This design was run with a modified .lib file in place of the original IHP SG13G2 PDK's. Gate delays, capacitances and power were changed (see the excerpt below), so these are not the results of the original IHP SG13G2. The PDK's .lef, .gds and wire RC files are unchanged.

File: config.mk
export PLATFORM = ihp-sg13g2
export DESIGN_NAME = multicycle_control
export DESIGN_NICKNAME = d
export VERILOG_FILES = /design/src/rtl/multicycle_control.sv
export SDC_FILE = /design/constraint.sdc
export NUM_CORES = 1
export LEC_CHECK = 0
export BUFFER_PORTS_ARGS = -buffer_cell sg13g2_buf_2
export CAP_MARGIN = 20
export CELL_PAD_IN_SITES_DETAIL_PLACEMENT = 1
export CELL_PAD_IN_SITES_GLOBAL_PLACEMENT = 1
export CORE_UTILIZATION = 42
export DETAILED_ROUTE_END_ITERATION = 10
export LIB_FILES = /design/modified/sg13g2_stdcell_typ_1p20V_25C.lib
export PLACE_DENSITY_LB_ADDON = 0.1
export SYNTH_ARGS = -nofsm -noshare
export SYNTH_HDL_FRONTEND = slang
export SYNTH_SLANG_ARGS = --single-unit
File: constraint.sdc
create_clock -name clk_i -period 1.5 [get_ports clk_i]
set_clock_uncertainty 0.1 [all_clocks]
set_input_delay 0.075 -clock clk_i [delete_from_list [all_inputs] [get_ports clk_i]]
set_output_delay 0.075 -clock clk_i [all_outputs]
set_load 0.02 [all_outputs]
File: src/rtl/multicycle_control.sv
// -----------------------------------------------------------------------------
// multicycle_control
//   Control FSM for the 16-bit multi-cycle datapath. Every instruction is
//   sequenced through FETCH / DECODE / EXEC / MEM / WB-style states. The FSM
//   drives the PC, IR, register-file and memory enables, and the datapath
//   mux selects.
//
//   Memory accesses wait on a ready handshake. A bounded wait counter turns a
//   stuck access into a timeout fault. Illegal opcodes also raise a fault.
//   Either fault parks the FSM in HALT until reset.
//
// Ports
//   clk_i         rising-edge clock
//   reset_i       synchronous, active-high reset
//   opcode_i      IR opcode field (valid from DECODE onward)
//   funct_i       IR funct field; consumed by the ALU decoder when alu_op = 111
//   alu_zero_i    ALU zero flag, used in BRANCH
//   mem_ready_i   completes the current fetch/load/store access
//   pc_write_o    PC load enable
//   ir_write_o    IR load enable
//   mem_read_o    memory read request
//   mem_write_o   memory write request
//   iord_o        address select: 0 = PC, 1 = ALU-out
//   reg_write_o   register-file write enable
//   reg_dst_o     destination select: 1 = rd, 0 = rt
//   mem_to_reg_o  write-back select: 1 = MDR, 0 = ALU-out
//   ext_sel_o     immediate extension: 0 = sign, 1 = zero
//   alu_src_a_o   ALU A select: 0 = PC, 1 = reg A
//   alu_src_b_o   ALU B select: 00 = reg B, 01 = const 1, 10 = extended imm
//   alu_op_o      000 add, 001 sub, 010 and, 011 or, 100 slt, 111 use funct
//   pc_src_o      PC source: 00 = ALU result, 01 = ALU-out, 10 = jump target
//   halted_o      high while the FSM sits in HALT
//   fault_o       00 none, 01 illegal opcode, 10 memory timeout (sticky)
// -----------------------------------------------------------------------------
module multicycle_control #(
    parameter int OPCODE_W = 4,
    parameter int FUNCT_W  = 3,
    parameter int MEM_TMO  = 15
) (
    input  logic                clk_i,
    input  logic                reset_i,
    input  logic [OPCODE_W-1:0] opcode_i,
    input  logic [FUNCT_W-1:0]  funct_i,
    input  logic                alu_zero_i,
    input  logic                mem_ready_i,
    output logic                pc_write_o,
    output logic                ir_write_o,
    output logic                mem_read_o,
    output logic                mem_write_o,
    output logic                iord_o,
    output logic                reg_write_o,
    output logic                reg_dst_o,
    output logic                mem_to_reg_o,
    output logic                ext_sel_o,
    output logic                alu_src_a_o,
    output logic [1:0]          alu_src_b_o,
    output logic [2:0]          alu_op_o,
    output logic [1:0]          pc_src_o,
    output logic                halted_o,
    output logic [1:0]          fault_o
);

    localparam logic [3:0] S_FETCH   = 4'd0;
    localparam logic [3:0] S_DECODE  = 4'd1;
    localparam logic [3:0] S_EXEC    = 4'd2;
    localparam logic [3:0] S_WBALU   = 4'd3;
    localparam logic [3:0] S_MEMADDR = 4'd4;
    localparam logic [3:0] S_MEMACC  = 4'd5;
    localparam logic [3:0] S_WBMEM   = 4'd6;
    localparam logic [3:0] S_BRANCH  = 4'd7;
    localparam logic [3:0] S_JUMP    = 4'd8;
    localparam logic [3:0] S_HALT    = 4'd9;

    localparam logic [OPCODE_W-1:0] OP_RTYPE = OPCODE_W'(0);
    localparam logic [OPCODE_W-1:0] OP_ADDI  = OPCODE_W'(1);
    localparam logic [OPCODE_W-1:0] OP_ANDI  = OPCODE_W'(2);
    localparam logic [OPCODE_W-1:0] OP_ORI   = OPCODE_W'(3);
    localparam logic [OPCODE_W-1:0] OP_LW    = OPCODE_W'(4);
    localparam logic [OPCODE_W-1:0] OP_SW    = OPCODE_W'(5);
    localparam logic [OPCODE_W-1:0] OP_BEQ   = OPCODE_W'(6);
    localparam logic [OPCODE_W-1:0] OP_BNE   = OPCODE_W'(7);
    localparam logic [OPCODE_W-1:0] OP_J     = OPCODE_W'(8);

    localparam logic [1:0] FAULT_NONE    = 2'b00;
    localparam logic [1:0] FAULT_ILLEGAL = 2'b01;
    localparam logic [1:0] FAULT_TMO     = 2'b10;

    // Count value at which one more idle cycle means the wait has reached
    // MEM_TMO; a ready seen in that same cycle still completes the access.
    localparam logic [7:0] TMO_LAST = 8'(MEM_TMO - 1);

    logic [3:0]          state_q, state_d;
    logic [OPCODE_W-1:0] op_q, op_d;
    logic [7:0]          wait_q, wait_d;
    logic [1:0]          fault_q, fault_d;

    // The funct field is decoded by the ALU control, not by this FSM.
    logic funct_unused;
    assign funct_unused = ^funct_i;

    // NOTE: state registers use non-blocking assignments so every flop
    // samples the pre-edge value of the others.
    always_ff @(posedge clk_i) begin
        if (reset_i) begin
            state_q <= S_FETCH;
            op_q    <= '0;
            wait_q  <= '0;
            fault_q <= FAULT_NONE;
        end else begin
            state_q <= state_d;
            op_q    <= op_d;
            wait_q  <= wait_d;
            fault_q <= fault_d;
        end
    end

    // Next-state logic. The wait counter defaults to zero, so it is clear on
    // every entry to FETCH/MEMACC and only advances while an access stalls.
    // NOTE: every variable gets a default at the top of the block, which
    // keeps the combinational decode free of inferred latches.
    always_comb begin
        state_d = state_q;
        op_d    = op_q;
        wait_d  = '0;
        fault_d = fault_q;
        case (state_q)
            S_FETCH, S_MEMACC: begin
                if (mem_ready_i) begin
                    if (state_q == S_FETCH) begin
                        state_d = S_DECODE;
                    end else if (op_q == OP_LW) begin
                        state_d = S_WBMEM;
                    end else begin
                        state_d = S_FETCH;
                    end
                end else if (wait_q == TMO_LAST) begin
                    state_d = S_HALT;
                    fault_d = FAULT_TMO;
                end else begin
                    wait_d = wait_q + 8'd1;
                end
            end
            S_DECODE: begin
                op_d = opcode_i;
                if (opcode_i <= OP_ORI) begin
                    state_d = S_EXEC;
                end else if (opcode_i == OP_LW || opcode_i == OP_SW) begin
                    state_d = S_MEMADDR;
                end else if (opcode_i == OP_BEQ || opcode_i == OP_BNE) begin
                    state_d = S_BRANCH;
                end else if (opcode_i == OP_J) begin
                    state_d = S_JUMP;
                end else begin
                    state_d = S_HALT;
                    fault_d = FAULT_ILLEGAL;
                end
            end
            S_EXEC:    state_d = S_WBALU;
            S_MEMADDR: state_d = S_MEMACC;
            S_WBALU, S_WBMEM, S_BRANCH, S_JUMP: state_d = S_FETCH;
            S_HALT:    state_d = S_HALT;
            default:   state_d = S_FETCH;
        endcase
    end

    // Output decode. The outputs are Moore, taken from the state and the
    // latched opcode. Two exceptions look at inputs directly: the FETCH load
    // strobes follow mem_ready_i, and the BRANCH PC write follows alu_zero_i.
    // The outputs are forced idle while reset is asserted, so a pending
    // request drops in the reset cycle itself.
    always_comb begin
        pc_write_o   = 1'b0;
        ir_write_o   = 1'b0;
        mem_read_o   = 1'b0;
        mem_write_o  = 1'b0;
        iord_o       = 1'b0;
        reg_write_o  = 1'b0;
        reg_dst_o    = 1'b0;
        mem_to_reg_o = 1'b0;
        ext_sel_o    = 1'b0;
        alu_src_a_o  = 1'b0;
        alu_src_b_o  = 2'b00;
        alu_op_o     = 3'b000;
        pc_src_o     = 2'b00;
        halted_o     = 1'b0;
        fault_o      = FAULT_NONE;
        if (!reset_i) begin
            fault_o = fault_q;
            case (state_q)
                S_FETCH: begin
                    mem_read_o  = 1'b1;
                    alu_src_b_o = 2'b01;
                    ir_write_o  = mem_ready_i;
                    pc_write_o  = mem_ready_i;
                end
                S_DECODE: alu_src_b_o = 2'b10;
                S_EXEC: begin
                    alu_src_a_o = 1'b1;
                    case (op_q)
                        OP_RTYPE: alu_op_o = 3'b111;
                        OP_ADDI:  alu_src_b_o = 2'b10;
                        OP_ANDI: begin
                            alu_src_b_o = 2'b10;
                            ext_sel_o   = 1'b1;
                            alu_op_o    = 3'b010;
                        end
                        OP_ORI: begin
                            alu_src_b_o = 2'b10;
                            ext_sel_o   = 1'b1;
                            alu_op_o    = 3'b011;
                        end
                        default: ;
                    endcase
                end
                S_WBALU: begin
                    reg_write_o = 1'b1;
                    reg_dst_o   = (op_q == OP_RTYPE);
                end
                S_MEMADDR: begin
                    alu_src_a_o = 1'b1;
                    alu_src_b_o = 2'b10;
                end
                S_MEMACC: begin
                    iord_o      = 1'b1;
                    mem_read_o  = (op_q == OP_LW);
                    mem_write_o = (op_q == OP_SW);
                end
                S_WBMEM: begin
                    reg_write_o  = 1'b1;
                    mem_to_reg_o = 1'b1;
                end
                S_BRANCH: begin
                    alu_src_a_o = 1'b1;
                    alu_op_o    = 3'b001;
                    pc_src_o    = 2'b01;
                    pc_write_o  = (op_q == OP_BEQ) ? alu_zero_i : !alu_zero_i;
                end
                S_JUMP: begin
                    pc_src_o   = 2'b10;
                    pc_write_o = 1'b1;
                end
                S_HALT:  halted_o = 1'b1;
                default: ;
            endcase
        end
    end

endmodule

File: ihp-sg13g2_excerpts/config.mk
# Some lines of ihp-sg13g2/config.mk
# A value set with ?= is a default, which the design's own settings replace.
export DONT_USE_CELLS += \
sg13g2_lgcp_1 \
sg13g2_sighold \
sg13g2_slgcp_1 \
sg13g2_dfrbp_2
export MIN_ROUTING_LAYER    ?= Metal2
export MAX_ROUTING_LAYER    ?= Metal5
File: ihp-sg13g2_excerpts/tech.lef
# Some lines of ihp-sg13g2/lef/sg13g2_tech.lef
LAYER Metal2
  TYPE ROUTING ;
  DIRECTION VERTICAL ;
  PITCH 0.48 ;
  WIDTH 0.20 ;
END Metal2
LAYER Metal3
  TYPE ROUTING ;
  DIRECTION HORIZONTAL ;
  PITCH 0.42 ;
  WIDTH 0.20 ;
END Metal3
LAYER Metal4
  TYPE ROUTING ;
  DIRECTION VERTICAL ;
  PITCH 0.48 ;
  WIDTH 0.20 ;
END Metal4
LAYER Metal5
  TYPE ROUTING ;
  DIRECTION HORIZONTAL ;
  PITCH 0.42 ;
  WIDTH 0.20 ;
END Metal5
# Some lines of ihp-sg13g2/lef/sg13g2_stdcell.lef
SITE CoreSite
  CLASS CORE ;
  SIZE 0.48 BY 3.78 ;
END CoreSite
File: ihp-sg13g2_excerpts/setRC.tcl
# Some lines of ihp-sg13g2/setRC.tcl
# Resistance in kohm and capacitance in pF, per um of wire. Final timing uses extracted values instead.
set_layer_rc -layer Metal2 -resistance 2.53519E-03 -capacitance 1.69121E-04
set_layer_rc -layer Metal3 -resistance 1.54329E-03 -capacitance 1.82832E-04
set_layer_rc -layer Metal4 -resistance 6.31424E-04 -capacitance 1.66454E-04
set_layer_rc -layer Metal5 -resistance 6.84051E-04 -capacitance 8.57431E-05
set_wire_rc -signal -resistance 2.07259E-03 -capacitance 1.73072E-04
set_wire_rc -clock -resistance 2.48603E-03 -capacitance 1.44812E-04
File: ihp-sg13g2_excerpts/modified/cells.lib
/* modified .lib (not the original values) */
/* Excerpt of the modified library that the flow read. Cells: for some kinds of gate, the type with
   the most total area after synthesis of the first run. Some cells of the worst setup path after
   synthesis of the first run are included. Delay tables are given for some arcs of that path, cut
   to the rows and columns near its slews and loads. Further tables are examples, with their first
   few index points only. Other cells, attributes and tables are omitted. */
/* /design/modified/sg13g2_stdcell_typ_1p20V_25C.lib (modified) */
library (sg13g2_stdcell_typ_1p20V_25C) {
  delay_model : table_lookup;
  capacitive_load_unit (1,pf);
  leakage_power_unit : "1pW";
  time_unit : "1ns";
  voltage_unit : "1V";
  nom_voltage : 1.2;
  power_lut_template (POWER_7x7ds1) {
    variable_1 : input_transition_time;
    variable_2 : total_output_net_capacitance;
  }
  lu_table_template (TIMING_DELAY_7x7ds1) {
    variable_1 : input_net_transition;
    variable_2 : total_output_net_capacitance;
  }
  power_lut_template (passive_POWER_7x1ds1) {
    variable_1 : input_transition_time;
  }
  cell (sg13g2_a21oi_1) {
    area : 9.072;
    cell_leakage_power : 93.8711;
    pin (Y) {
      direction : "output";
      function : "!((A1*A2)+B1)";
      timing () {
        related_pin : "A1";
        timing_sense : negative_unate;
        timing_type : combinational;
        cell_rise (TIMING_DELAY_7x7ds1) {
          index_1 ("0.0186, 0.0966, 0.174");
          index_2 ("0.001, 0.0234");
          values ( \
            "0.0511321, 0.194786", \
            "0.0791861, 0.230167", \
            "0.0945429, 0.259913" \
          );
        }
      }
    }
    pin (A1) {
      direction : "input";
      capacitance : 0.00334545;
    }
    pin (A2) {
      direction : "input";
      capacitance : 0.00338493;
    }
    pin (B1) {
      direction : "input";
      capacitance : 0.0031949;
    }
  }
  cell (sg13g2_and2_1) {
    area : 9.072;
    cell_leakage_power : 161.004;
    pin (X) {
      direction : "output";
      function : "(A*B)";
      timing () {
        related_pin : "A";
        timing_sense : positive_unate;
        timing_type : combinational;
        cell_rise (TIMING_DELAY_7x7ds1) {
          index_1 ("0.0186, 0.0966, 0.174");
          index_2 ("0.001, 0.0234, 0.039");
          values ( \
            "0.0596677, 0.121574, 0.160907", \
            "0.0886385, 0.151421, 0.190685", \
            "0.10765, 0.171176, 0.210643" \
          );
        }
      }
    }
    pin (A) {
      direction : "input";
      capacitance : 0.00277139;
    }
    pin (B) {
      direction : "input";
      capacitance : 0.00276437;
    }
  }
  cell (sg13g2_buf_4) {
    area : 14.5152;
    cell_leakage_power : 381.21;
    pin (X) {
      direction : "output";
      function : "A";
      timing () {
        related_pin : "A";
        timing_sense : positive_unate;
        timing_type : combinational;
        cell_fall (TIMING_DELAY_7x7ds1) {
          index_1 ("0.0186, 0.0966");
          index_2 ("0.001, 0.0936");
          values ( \
            "0.0830513, 0.168439", \
            "0.132794, 0.219523" \
          );
        }
      }
    }
    pin (A) {
      direction : "input";
      capacitance : 0.0044796;
    }
  }
  cell (sg13g2_dfrbpq_1) {
    area : 48.9888;
    cell_leakage_power : 316.52;
    pin (Q) {
      direction : "output";
      function : "IQ";
      timing () {
        related_pin : "CLK";
        timing_sense : non_unate;
        timing_type : rising_edge;
        cell_fall (TIMING_DELAY_7x7ds1) {
          index_1 ("0.0186, 0.0966");
          index_2 ("0.001, 0.0234");
          values ( \
            "0.208285, 0.282309", \
            "0.259057, 0.333252" \
          );
        }
      }
    }
    pin (CLK) {
      direction : "input";
      capacitance : 0.00382216;
      internal_power () {
        rise_power (passive_POWER_7x1ds1) {
          index_1 ("0.0186, 0.0966");
          values ( \
            "0.010384, 0.0100209" \
          );
        }
      }
    }
    pin (D) {
      direction : "input";
      capacitance : 0.00195908;
    }
    pin (RESET_B) {
      direction : "input";
      capacitance : 0.00701959;
    }
    ff (IQ,IQN) {
      clear : "RESET_B'";
      clocked_on : "CLK";
      next_state : "D";
    }
  }
  cell (sg13g2_inv_1) {
    area : 5.4432;
    cell_leakage_power : 49.7725;
    pin (Y) {
      direction : "output";
      function : "!(A)";
      timing () {
        related_pin : "A";
        timing_sense : negative_unate;
        timing_type : combinational;
        cell_fall (TIMING_DELAY_7x7ds1) {
          index_1 ("0.174, 0.3294");
          index_2 ("0.001, 0.0234, 0.039");
          values ( \
            "0.0751061, 0.226324, 0.292296", \
            "0.0953125, 0.302232, 0.387337" \
          );
        }
      }
    }
    pin (A) {
      direction : "input";
      capacitance : 0.00329757;
    }
  }
  cell (sg13g2_nand2_1) {
    area : 7.2576;
    cell_leakage_power : 49.5598;
    pin (Y) {
      direction : "output";
      function : "!(A*B)";
    }
    pin (A) {
      direction : "input";
      capacitance : 0.00346312;
    }
    pin (B) {
      direction : "input";
      capacitance : 0.00357374;
    }
  }
  cell (sg13g2_nand2b_1) {
    area : 9.072;
    pin (Y) {
      direction : "output";
      function : "!(!A_N*B)";
      timing () {
        related_pin : "A_N";
        timing_sense : positive_unate;
        timing_type : combinational;
        cell_fall (TIMING_DELAY_7x7ds1) {
          index_1 ("0.0186, 0.0966");
          index_2 ("0.001, 0.0234, 0.039");
          values ( \
            "0.0739274, 0.187249, 0.262863", \
            "0.111933, 0.225955, 0.30175" \
          );
        }
      }
    }
    pin (A_N) {
      direction : "input";
      capacitance : 0.00269062;
    }
    pin (B) {
      direction : "input";
      capacitance : 0.00363044;
    }
  }
  cell (sg13g2_nor2_1) {
    area : 7.2576;
    cell_leakage_power : 94.5328;
    pin (Y) {
      direction : "output";
      function : "!(A+B)";
      internal_power () {
        related_pin : "B";
        rise_power (POWER_7x7ds1) {
          index_1 ("0.0186, 0.0966");
          index_2 ("0.001, 0.0234, 0.039");
          values ( \
            "0.00188939, 0.00224278, 0.0022449", \
            "0.00181883, 0.00202853, 0.00205858" \
          );
        }
      }
    }
    pin (A) {
      direction : "input";
      capacitance : 0.00325353;
    }
    pin (B) {
      direction : "input";
      capacitance : 0.00312339;
    }
  }
  cell (sg13g2_nor3_1) {
    area : 9.072;
    pin (Y) {
      direction : "output";
      function : "!(A+B+C)";
      timing () {
        related_pin : "B";
        timing_sense : negative_unate;
        timing_type : combinational;
        cell_rise (TIMING_DELAY_7x7ds1) {
          index_1 ("0.0966, 0.174, 0.3294");
          index_2 ("0.001, 0.0234, 0.039");
          values ( \
            "0.0858698, 0.266016, 0.388063", \
            "0.100056, 0.289368, 0.411488", \
            "0.118762, 0.333951, 0.459071" \
          );
        }
      }
    }
    pin (A) {
      direction : "input";
      capacitance : 0.00322175;
    }
    pin (B) {
      direction : "input";
      capacitance : 0.00323382;
    }
    pin (C) {
      direction : "input";
      capacitance : 0.00310167;
    }
  }
  cell (sg13g2_o21ai_1) {
    area : 9.072;
    cell_leakage_power : 132.972;
    pin (Y) {
      direction : "output";
      function : "!((A1+A2)*B1)";
      timing () {
        related_pin : "A1";
        timing_sense : negative_unate;
        timing_type : combinational;
        cell_rise (TIMING_DELAY_7x7ds1) {
          index_1 ("0.0186, 0.0966, 0.174");
          index_2 ("0.001, 0.0234");
          values ( \
            "0.0808782, 0.270589", \
            "0.115371, 0.309799", \
            "0.1378, 0.343356" \
          );
        }
      }
    }
    pin (A1) {
      direction : "input";
      capacitance : 0.00401214;
    }
    pin (A2) {
      direction : "input";
      capacitance : 0.00397531;
    }
    pin (B1) {
      direction : "input";
      capacitance : 0.00381946;
    }
  }
  cell (sg13g2_or4_1) {
    area : 14.5152;
    cell_leakage_power : 75.7065;
    pin (X) {
      direction : "output";
      function : "(A+B+C+D)";
      timing () {
        related_pin : "A";
        timing_sense : positive_unate;
        timing_type : combinational;
        cell_rise (TIMING_DELAY_7x7ds1) {
          index_1 ("0.0186, 0.0966");
          index_2 ("0.001, 0.0234, 0.039");
          values ( \
            "0.059444, 0.120728, 0.159611", \
            "0.0973544, 0.158504, 0.1974" \
          );
        }
      }
    }
    pin (A) {
      direction : "input";
      capacitance : 0.00253609;
    }
    pin (B) {
      direction : "input";
      capacitance : 0.00244721;
    }
    pin (C) {
      direction : "input";
      capacitance : 0.0024151;
    }
    pin (D) {
      direction : "input";
      capacitance : 0.00233464;
    }
  }
  cell (sg13g2_tiehi) {
    area : 7.2576;
    cell_leakage_power : 38.9043;
    pin (L_HI) {
      direction : "output";
      function : "1";
    }
  }
  cell (sg13g2_xor2_1) {
    area : 14.5152;
    cell_leakage_power : 188.513;
    pin (X) {
      direction : "output";
      function : "(A^B)";
      timing () {
        related_pin : "A";
        timing_sense : non_unate;
        timing_type : combinational;
        cell_rise (TIMING_DELAY_7x7ds1) {
          index_1 ("0.0186, 0.0966");
          index_2 ("0.001, 0.0234, 0.039");
          values ( \
            "0.0499173, 0.162067, 0.238878", \
            "0.0742387, 0.190202, 0.267263" \
          );
        }
      }
      internal_power () {
        related_pin : "B";
        rise_power (POWER_7x7ds1) {
          index_1 ("0.0186, 0.0966, 0.174");
          index_2 ("0.001, 0.0234, 0.039");
          values ( \
            "0.00504665, 0.00474929, 0.00459556", \
            "0.00455174, 0.00451231, 0.00441298", \
            "0.0044412, 0.00445624, 0.00438334" \
          );
        }
      }
    }
    pin (A) {
      direction : "input";
      capacitance : 0.00781357;
    }
    pin (B) {
      direction : "input";
      capacitance : 0.00698443;
    }
  }
}
# results with the modified .lib
# Cells and area after synthesis of the first run, for the excerpt's cell types
[synth_cells_by_type] cell_type="dfrbpq_1" count=18 area_um2=881.8
[synth_cells_by_type] cell_type="nor2_1" count=21 area_um2=152.4
[synth_cells_by_type] cell_type="xor2_1" count=8 area_um2=116.1
[synth_cells_by_type] cell_type="nand2_1" count=12 area_um2=87.1
[synth_cells_by_type] cell_type="o21ai_1" count=9 area_um2=81.6
[synth_cells_by_type] cell_type="a21oi_1" count=8 area_um2=72.6
[synth_cells_by_type] cell_type="nor3_1" count=8 area_um2=72.6
[synth_cells_by_type] cell_type="nand2b_1" count=7 area_um2=63.5
[synth_cells_by_type] cell_type="or4_1" count=3 area_um2=43.5
[synth_cells_by_type] cell_type="inv_1" count=7 area_um2=38.1
[synth_cells_by_type] cell_type="and2_1" count=4 area_um2=36.3
[synth_cells_by_type] cell_type="buf_4" count=2 area_um2=29.0
[synth_cells_by_type] cell_type="tiehi" count=1 area_um2=7.3
[synth_cells_by_type] cell_type="types not in the excerpt (17)" count=50 area_um2=555.2
[synth_cells_by_type] cell_type="all cells" count=158 area_um2=2237.2

# Cell delays on the worst setup path before layout of the first run
# Ideal clock, no wire load.
[synth_path_start] path_kind="register to output" launch_clk_at_ns=0.0000
[synth_path_arcs] cell_type="dfrbpq_1" arc="CLK to Q" edges="rise to fall" input_transition_ns=0.0000 load_pF=0.0128 cell_delay_ns=0.2353
[synth_path_arcs] cell_type="buf_4" arc="A to X" edges="fall to fall" input_transition_ns=0.0654 load_pF=0.0319 cell_delay_ns=0.1417
[synth_path_arcs] cell_type="nand2b_1" arc="A_N to Y" edges="fall to fall" input_transition_ns=0.0534 load_pF=0.0181 cell_delay_ns=0.1776
[synth_path_arcs] cell_type="nor3_1" arc="B to Y" edges="fall to rise" input_transition_ns=0.1445 load_pF=0.0264 cell_delay_ns=0.3037
[synth_path_arcs] cell_type="inv_1" arc="A to Y" edges="rise to fall" input_transition_ns=0.3215 load_pF=0.0032 cell_delay_ns=0.1140
[synth_path_arcs] cell_type="nor4_1" arc="C to Y" edges="fall to rise" input_transition_ns=0.0907 load_pF=0.0200 cell_delay_ns=0.3094
[synth_path_end] t_arrival_ns=1.2818 required_time_ns=1.3250 path_slack_ns=0.0432

# results with the modified .lib
==> results.py, run 1 <==
metrics = {
    "cells_and_area": {
        "filler_cell_count": 352,
        "area_growth_pct": 41.8,
        "final_cells": 241,
        "layout-drive-gt1-share_pct": 30.7,
        "antenna_cells": 0,
        "finalNetCount": 252,
    },
    "yosys": {
        "ys_types": 30,
        "ys_seq_area_share_pct": 39.4,
        "post-synth-top-count-cell": "nor2_1",
        "ys.flop_type": "dfrbpq_1",
        "synth_common_cells": "nor2_1 (21), dfrbpq_1 (18), nand2_1 (12)",
        "synth_area_leaders": "dfrbpq_1 (39%), nor2_1 (6.8%), xor2_1 (5.2%)",
        "synth-compound-area-share_pct": 9.98,
        "synth_xor_area_share_pct": 7.14,
        "synth_comb_area_leader": "simple AND/OR/NAND/NOR gates",
        "synth.top_cell.area_share_pct": 39.4,
        "yosys.area_share.simple_pct": 38.4,
        "syn-cell-area_sq_um": 2240,
        "netlist_instances": 158,
        "synth_area_leader_cell": "dfrbpq_1",
        "synth_seq_cells": 18,
        "yosys_warnings": 1,
        "avgSynthCellArea_sq_um": 14.2,
        "synth_mux_area_share_pct": 0,
    },
    "cts": {
        "cts_sinks": 18,
        "path_clk_slew_ps": 70,
        "cts_buffer_depth": 2,
        "insertion_delay_ps": 270,
        "cts_buffers": 5,
        "h-tree-depth": 2,
        "cts_tree": "built",
        "cts-root-buf": "buf_4",
    },
    "floorplan": {
        "rows": 18,
        "dieArea_sq_um": 11700,
        "coreArea_sq_um": 4930,
        "taps": 0,
        "start_util_pct": 45.4,
        "die_width_um": 108,
        "fp.dieH_um": 108,
        "io_pins": 31,
    },
    "global_route": {
        "grt_pass1_vias": 1367,
        "antenna_found_initial": 0,
        "grt_start_max_net_pins": 9,
        "overflow": 0,
        "grt_pass1_wl_um": 8810,
        "grt_usage_pct": 6.97,
    },
    "routing": {
        "drt_iter0_drc": 76,
        "firstDrtPassIters": 4,
        "drc": 0,
        "vias": 1398,
        "vias_per_cell": 5.80,
        "route.final.wire_length_um": 6050,
        "drt-metal2-wl_um": 3490,
        "wl_per_cell_um": 25.1,
        "postRouteAntennaNets": 0,
        "wl_metal4_um": 265,
        "wl_metal3_um": 2300,
    },
    "worst_setup_path": {
        "cp_data_arrival_time_ps": 1370,
        "crit_path_cell_trace": "xor2_1 -> buf_2 -> buf_2 -> nand2b_1 -> nor2_1 -> buf_2",
        "critPathCaptureType": "output port",
        "start_kind": "flip-flop",
        "worst_path_most_repeated_cell": "buf_2",
        "critPathSlowestCell": "dfrbpq_2",
        "reg2reg_slack_ps": 10,
        "worstSetupPathType": "reg -> out",
        "cp_max_fo": 7,
        "cp.required_ps": 1320,
        "cp_slowest_stage_delay_ps": 350,
    },
    "pwr": {
        "leakagePower_nw": 77.9,
        "ir_drop_mv": 5.45,
        "power.density_nw_per_um2": 602,
    },
    "status": {
        "status": "finished, violations left",
        "violations": "negative setup slack",
    },
    "sta": {
        "worstMarginPinSlew_ps": 205,
        "setup_ws_ps": -49.0,
        "finalHoldViolCount": 0,
        "fmax_ghz": 0.646,
        "min_period_ps": 1550,
        "max_slew_margin_pct": 91.8,
        "fin_crit_sh_pct": 103,
        "rsz0062_at_grt": "true",
        "setup-violations-final": 7,
        "maxSlewViolCount": 0,
        "drv_fanout": 0,
    },
    "flow_run": {
        "cap_violations": 0,
    },
    "placed_design": {
        "gp_congestion": 0.436,
        "placed_cells": 212,
        "hpwl_um": 4020,
        "io_buffer_count": 27,
        "post-place-ws_ps": 69.0,
    },
    "worst_hold_path": {
        "hold_path_class": "in -> reg",
    },
}
-- placed cells by master, fill, tap and decap left out, types with 4 or more instances in the layout --
cell,count
a21oi_1,8
and2_1,4
buf_1,19
buf_2,36
buf_4,9
buf_8,4
dfrbpq_1,13
dfrbpq_2,5
dlygate4sd3_1,5
inv_2,4
nand2_1,11
nand2b_1,4
nor2_1,19
nor2b_1,10
nor3_1,5
nor4_2,5
o21ai_1,9
or2_1,4
tiehi,18
xor2_1,8
-- cells by family after synthesis --
kind of cell,count (synthesis)
simple gates,92
compound gates,22
flops,18
buf+inv,14
xor+xnor,11
other cells,1
-- final timing paths --
| path | start | end | cells past startpoint |
|---|---|---|---|
| hold / removal | mem_ready_i | state_q[3] | 4 |
| setup / recovery | state_q[2] | reg_write_o | 6 |
| setup reg to reg | state_q[2] | state_q[0] | 6 |
| hold reg to reg | fault_q[0] | fault_q[0] | 2 |
-- metrics by stage --
stage | hold WS [ps] | utilization (%) | setup TNS (ps) | power, mW | cell area (sq um)
CTS | 35.8 | 61.0 | -67.5 | 1.76 | 3010
floorplan | 110 | - | 0 | 1.21 | 2360
global route | 38.6 | 64.3 | -1540 | 2.02 | 3170
finish | 37.3 | 64.3 | -180 | 1.91 | 3170
detailed placement | 201 | 54.4 | 0 | 1.40 | 2680
global placement | 187 | 54.4 | 0 | 1.38 | 2680
-- where the power goes --
group	switching (mW)	internal, mW
Sequential	0.0695	0.709
Clock	0.147	0.129
Combinational	0.512	0.343
Total	0.729	1.18
-- per-layer routing --
layer / global-route usage (%) / share of wire, %
Metal5: 0 / 0
Metal4: 0.254 / 4.4
Metal3: 9.27 / 38
Metal2: 19.7 / 58
-- worst max-delay path: cells and delay by family (launching register included) --
kind / cells / cell delay, ps
xor+xnor: 1 / 160
simple gates: 2 / 170
flops: 1 / 350
buf+inv: 3 / 410
-- area by class of cell --
type | instances | area, sq um | area share [%]
multi-input cells | 125 | 1330 | 42.0
repair buffers | 66 | 670 | 21.1
inverters | 7 | 45.4 | 1.43
clock buffers | 7 | 102 | 3.20
flip-flops and latches | 18 | 891 | 28.1
tie cells | 18 | 131 | 4.12
-- registers in the layout, indices dropped and copies added, names as in the netlist --
register and count:
wait_q 8, op_q 4, state_q 4, fault_q 2
-- timing repair --
action,in CTS,in global routing
setup buffers,12,7
hold buffers,5,0
resized for setup,13,23
cloned,0,0
hold endpoints to repair,6,0
pin swaps,5,8
setup endpoints to repair,13,25
Power figures use the tool's default switching activity.
==> inputs of run 2 (changes only) <==
==> constraint.sdc (replaced) <==
create_clock -name clk_i -period 1.5 [get_ports clk_i]
set_clock_uncertainty 0.1 [all_clocks]
set_input_delay 0.075 -clock clk_i [delete_from_list [all_inputs] [get_ports clk_i]]
set_output_delay 0.075 -clock clk_i [all_outputs]
set_load 0.01 [all_outputs]
# results with the modified .lib
==> results.py, run 2 (synthesized netlist as in run 1, its figures left out) <==
metrics = {
    "sta": {
        "drv_fanout": 0,
        "fin_crit_sh_pct": 103,
        "setup_ws_ps": -49.0,
        "min_period_ps": 1550,
        "finalHoldViolCount": 0,
        "fmax_ghz": 0.646,
        "max_slew_margin_pct": 91.2,
        "setup-violations-final": 3,
        "maxSlewViolCount": 0,
        "holdWs_ps": 13.5,
        "rsz0062_at_grt": "true",
        "worstMarginPinSlew_ps": 221,
    },
    "cells_and_area": {
        "largest_register": "wait_q",
        "finish.instance_area_sq_um": 3150,
        "final_common_cell": "buf_2",
        "top_regs": "wait_q: 8 flops, op_q: 4 flops, state_q: 4 flops",
        "area_growth_pct": 41.0,
        "finalNetCount": 254,
        "largest_reg_flops": 8,
        "antenna_cells": 0,
        "final_cells": 243,
        "layout_common_cells": "buf_2 (36), buf_1 (23), nor2_1 (19)",
        "filler_cell_count": 360,
        "layout-drive-gt1-share_pct": 29.6,
    },
    "pwr": {
        "leakagePower_nw": 77.1,
        "ir_drop_mv": 6.47,
        "fin_total_pwr_mw": 1.88,
        "power.density_nw_per_um2": 596,
    },
    "placed_design": {
        "post-place-ws_ps": 55.1,
        "placed_area_sq_um": 2690,
        "placed_cells": 213,
        "io_buffer_count": 27,
        "gp_congestion": 0.436,
        "hpwl_um": 4250,
    },
    "floorplan": {
        "die_width_um": 108,
        "taps": 0,
        "start_util_pct": 45.4,
        "coreArea_sq_um": 4930,
        "dieArea_sq_um": 11700,
        "rows": 18,
        "io_pins": 31,
        "fp.dieH_um": 108,
    },
    "routing": {
        "vias": 1496,
        "postRouteAntennaNets": 0,
        "firstDrtPassIters": 4,
        "wl_per_cell_um": 26.1,
        "drt_iter0_drc": 137,
        "route.final.wire_length_um": 6340,
        "vias_per_cell": 6.16,
        "drc": 0,
    },
    "status": {
        "status": "finished, violations left",
        "violations": "negative setup slack",
    },
    "cts": {
        "cts_sinks": 18,
        "cts-root-buf": "buf_4",
        "path_clk_slew_ps": 70,
        "insertion_delay_ps": 270,
        "cts_buffer_depth": 2,
        "h-tree-depth": 2,
        "cts_tree": "built",
        "cts_buffers": 5,
    },
    "global_route": {
        "grt_start_max_net_pins": 9,
        "overflow": 0,
        "grt_pass1_wl_um": 9070,
        "antenna_found_initial": 0,
        "grt_pass1_vias": 1396,
        "grt_usage_pct": 7.34,
    },
    "worst_setup_path": {
        "start_kind": "flip-flop",
        "cp_data_arrival_time_ps": 1370,
        "critPathCaptureType": "output port",
        "worstSetupPathType": "reg -> out",
        "cp.required_ps": 1320,
        "cp_max_fo": 5,
        "reg2reg_slack_ps": 0,
    },
    "flow_run": {
        "cap_violations": 0,
    },
    "worst_hold_path": {
        "hold_path_class": "in -> reg",
    },
}
## run 2: changes by cell type in the layout (fill, tap and decap cells not counted)
cell           previous run  this run
nand2b_2                  3         4
inv_1                     3         5
buf_1                    19        23
buf_8                     4         3
inv_2                     4         2
dlygate4sd3_1             5         4
nor4_1                    3         4
and4_1                    2         1
nand2b_1                  4         3
nor4_2                    5         4
and4_2                    0         1
## run 2: what timing repair did
| action | 4_1_cts | 5_1_grt |
|---|---|---|
| resized for setup | 12 | 22 |
| hold endpoints to repair | 5 | 0 |
| hold buffers | 4 | 0 |
| setup buffers | 7 | 12 |
| endpoints found under the setup margin | 14 | 24 |
| pin swaps | 3 | 5 |
## run 2: final timing paths
| check | startpoint | endpoint | cells past startpoint |
|---|---|---|---|
| min | opcode_i[3] | op_q[3] | 3 |
| max reg2reg | state_q[0] | state_q[0] | 6 |
| min reg2reg | fault_q[0] | fault_q[0] | 2 |
| max | state_q[3] | alu_src_b_o[1] | 5 |
## run 2: layout make-up
type	instances	area (sq um)	area share [%]
Clock buffer	7	102	3.22
Inverter	7	41.7	1.32
Multi-Input combinational cell	125	1330	42.2
Sequential cell	18	891	28.3
Tie cell	18	131	4.14
Timing Repair Buffer	68	659	20.9
## run 2: routing by layer
| layer | wire length, um | global-route usage [%] | up-vias |
|---|---|---|---|
| Metal5 | 2 | 0 | - |
| Metal2 | 3680 | 21.4 | 712 |
| Metal3 | 2230 | 8.82 | 73 |
| Metal1 | - | - | 709 |
| Metal4 | 423 | 0.805 | 2 |
## run 2: power breakdown
group | total (mW) | switching, mW | internal (mW)
Combinational | 0.827 | 0.501 | 0.326
Clock | 0.276 | 0.146 | 0.129
Sequential | 0.776 | 0.0664 | 0.709
## run 2: critical path: stages, from the launching register on
cell and delay [ps]:
dfrbpq_2 290, or2_1 130, or4_1 160, nand2b_2 180, o21ai_1 170, buf_2 170
## run 2: metrics by stage
stage / TNS (ps) / utilization, %
final: -63.9 / 63.9
after global routing: -503 / 63.9
after CTS: -99.4 / 60.0
after detailed placement: 0 / 54.6
after global placement: 0 / 54.6
after floorplan: 0 / -
==> inputs of run 3 (changes only) <==
--- a/config.mk
+++ b/config.mk
@@ -5,11 +5,13 @@
 export SDC_FILE = /design/constraint.sdc
 export NUM_CORES = 1
 export LEC_CHECK = 0
+export ABC_AREA = 1
+export ABC_CLOCK_PERIOD_IN_PS = 1500
 export BUFFER_PORTS_ARGS = -buffer_cell sg13g2_buf_2
 export CAP_MARGIN = 20
 export CELL_PAD_IN_SITES_DETAIL_PLACEMENT = 1
 export CELL_PAD_IN_SITES_GLOBAL_PLACEMENT = 1
-export CORE_UTILIZATION = 42
+export CORE_UTILIZATION = 40
 export DETAILED_ROUTE_END_ITERATION = 10
 export LIB_FILES = /design/modified/sg13g2_stdcell_typ_1p20V_25C.lib
 export PLACE_DENSITY_LB_ADDON = 0.1
# results with the modified .lib
==> results.py, run 3 <==
metrics = {
    "cells_and_area": {
        "finalNetCount": 259,
        "layout-drive-gt1-share_pct": 27.8,
        "area_growth_pct": 31.7,
        "largest_reg_flops": 8,
        "top_regs": "wait_q: 8 flops, op_q: 4 flops, state_q: 4 flops",
        "final_common_cell": "nor2_1",
        "largest_register": "wait_q",
        "antenna_cells": 0,
        "layout_common_cells": "nor2_1 (46), buf_2 (27), nor3_1 (20)",
    },
    "sta": {
        "min_period_ps": 1530,
        "finalHoldViolCount": 0,
        "max_slew_margin_pct": 91.0,
        "holdWs_ps": 26.4,
        "rsz0062_at_grt": "true",
        "worstMarginPinSlew_ps": 226,
        "fmax_ghz": 0.653,
        "fin_crit_sh_pct": 102,
        "drv_fanout": 0,
        "setup-violations-final": 3,
        "maxSlewViolCount": 0,
        "setup_ws_ps": -30.6,
    },
    "cts": {
        "cts_tree": "built",
        "insertion_delay_ps": 270,
        "cts_buffers": 5,
        "path_clk_slew_ps": 60,
        "h-tree-depth": 2,
        "cts-root-buf": "buf_4",
        "cts_buffer_depth": 2,
        "cts_sinks": 18,
    },
    "placed_design": {
        "post-place-ws_ps": 143,
        "hpwl_um": 3820,
        "gp_congestion": 0.532,
        "io_buffer_count": 27,
    },
    "pwr": {
        "leakagePower_nw": 100,
        "p_sw_mw": 0.548,
        "p_clk_share_pct": 17.3,
        "fin_total_pwr_mw": 1.56,
        "seqPwrFrac_pct": 49.0,
        "switching_share_pct": 35.0,
        "comb_power_share_pct": 33.8,
        "ir_drop_mv": 3.21,
        "power.density_nw_per_um2": 539,
        "p_int_mw": 1.02,
    },
    "worst_hold_path": {
        "hold_end": "state_q[1]",
        "hp-start": "opcode_i[3]",
        "hold_depth": 4,
        "hold_path_class": "in -> reg",
    },
    "yosys": {
        "synth_common_cells": "nor2_1 (49), inv_1 (21), nor3_1 (21)",
        "syn-cell-area_sq_um": 2200,
        "netlist_instances": 179,
        "yosys_warnings": 1,
        "synth_area_leader_cell": "dfrbpq_1",
        "synth_area_leaders": "dfrbpq_1 (40%), nor2_1 (16%), nor3_1 (8.6%)",
        "ys.flop_type": "dfrbpq_1",
        "post-synth-top-count-cell": "nor2_1",
        "ys_seq_area_share_pct": 40.0,
        "ys_types": 24,
        "synth_seq_cells": 18,
        "avgSynthCellArea_sq_um": 12.3,
        "synth.top_cell.area_share_pct": 40.0,
    },
    "flow_run": {
        "cap_violations": 0,
    },
    "worst_setup_path": {
        "reg2reg_to": "wait_q[4]",
        "cp_data_arrival_time_ps": 1360,
        "worstSetupPathType": "reg -> out",
        "cp_max_fo": 3,
        "reg2reg_slack_ps": 90,
        "critPathSlowestCell": "dfrbpq_1",
        "cp_slowest_stage_delay_ps": 260,
        "crit_path_cell_trace": "inv_1 -> nand3b_1 -> buf_1 -> nor3_2 -> a21oi_2 -> inv_2 -> buf_2",
        "start_kind": "flip-flop",
        "startpoint": "op_q[2]",
        "cp.required_ps": 1320,
        "rr_worst_depth": 7,
        "r2r_start": "state_q[2]",
        "critPathCaptureType": "output port",
    },
    "global_route": {
        "grt_pass1_wl_um": 7760,
        "antenna_found_initial": 0,
        "grt_usage_pct": 5.77,
        "grt_start_max_net_pins": 9,
        "overflow": 0,
        "grt_pass1_vias": 1250,
    },
    "routing": {
        "vias": 1249,
        "wl_per_cell_um": 19.7,
        "postRouteAntennaNets": 0,
        "vias_per_cell": 5.04,
        "drc": 0,
        "firstDrtPassIters": 4,
        "drt_iter0_drc": 49,
        "route.final.wire_length_um": 4880,
    },
    "floorplan": {
        "taps": 0,
        "rows": 19,
        "dieArea_sq_um": 11900,
        "start_util_pct": 41.5,
        "io_pins": 31,
        "coreArea_sq_um": 5310,
        "die_width_um": 109,
        "fp.dieH_um": 109,
    },
    "status": {
        "violations": "negative setup slack",
        "status": "finished, violations left",
    },
}
## run 3: changes by cell type after synthesis, sizes merged, moves of 6 or more
cell,before,now
nor2,21,53
inv,7,26
nor3,8,24
nand2,12,21
xor2,8,1
buf,7,1
o21ai,9,3
## run 3: worst max-delay path by stage
stage / depth (start not counted) / slack, ps / endpoint
2_1_floorplan: 7 / 330 / wait_q[1]
3_3_place_gp: 9 / 170 / pc_write_o
3_5_place_dp: 7 / 140 / wait_q[2]
4_1_cts: 9 / -20 / pc_write_o
5_1_grt: 7 / -170 / alu_op_o[0]
6_report: 7 / -30 / alu_op_o[0]
## run 3: worst max-delay path: cells and delay by family, from the launching register on
family	cells	cell delay (ps)
compound gates	1	90
simple gates	2	320
flops	1	260
buf+inv	4	420
## run 3: repair_timing
action                                 CTS  global route
endpoints found under the hold margin    5             0
pin swaps                                4             6
setup buffers                            7             5
setup endpoints to repair                9            18
resized for setup                       10            10
hold buffers                             4             0
## run 3: power groups by stage
stage / clock network, mW / logic (mW) / registers, mW
finish: 0.270 / 0.528 / 0.766
CTS: 0.280 / 0.488 / 0.762
global placement: 0 / 0.449 / 0.765
floorplan: 0 / 0.331 / 0.757
detailed placement: 0 / 0.460 / 0.768
global route: 0.298 / 0.602 / 0.774
## run 3: area by class of cell
class | instances | area (sq um)
clock buffers | 7 | 102
fillers | 413 | 2410
inverters | 26 | 172
multi-input cells | 133 | 1190
flip-flops and latches | 18 | 889
tie cells | 18 | 131
repair buffers | 46 | 419
## run 3: logic make-up (layout without fill, tap and decap cells)
group           after synthesis  after routing  synth area share [%]
simple gates                121            121                  46.7
buf+inv                      27             79                  7.49
flops                        18             18                  40.0
other cells                   1             18                 0.329
compound gates               10             10                  4.12
xor+xnor                      2              2                  1.32
## run 3: layer usage
layer	track usage (%)	wire length, um	vias to the layer above
Metal1	-	-	697
Metal2	17.0	3030	544
Metal3	7.43	1810	8
Metal4	0	40	0
Metal5	0	0	-
## run 3: metrics by stage
step	area, sq um	util (%)	setup TNS, ps	cells
4_1_cts	2830	53.3	-28.7	243
5_1_grt	2900	54.7	-1000	248
2_1_floorplan	2330	-	0	196
6_report	2900	54.7	-55.8	248
3_3_place_gp	2590	48.7	0	225
3_5_place_dp	2590	48.7	0	225
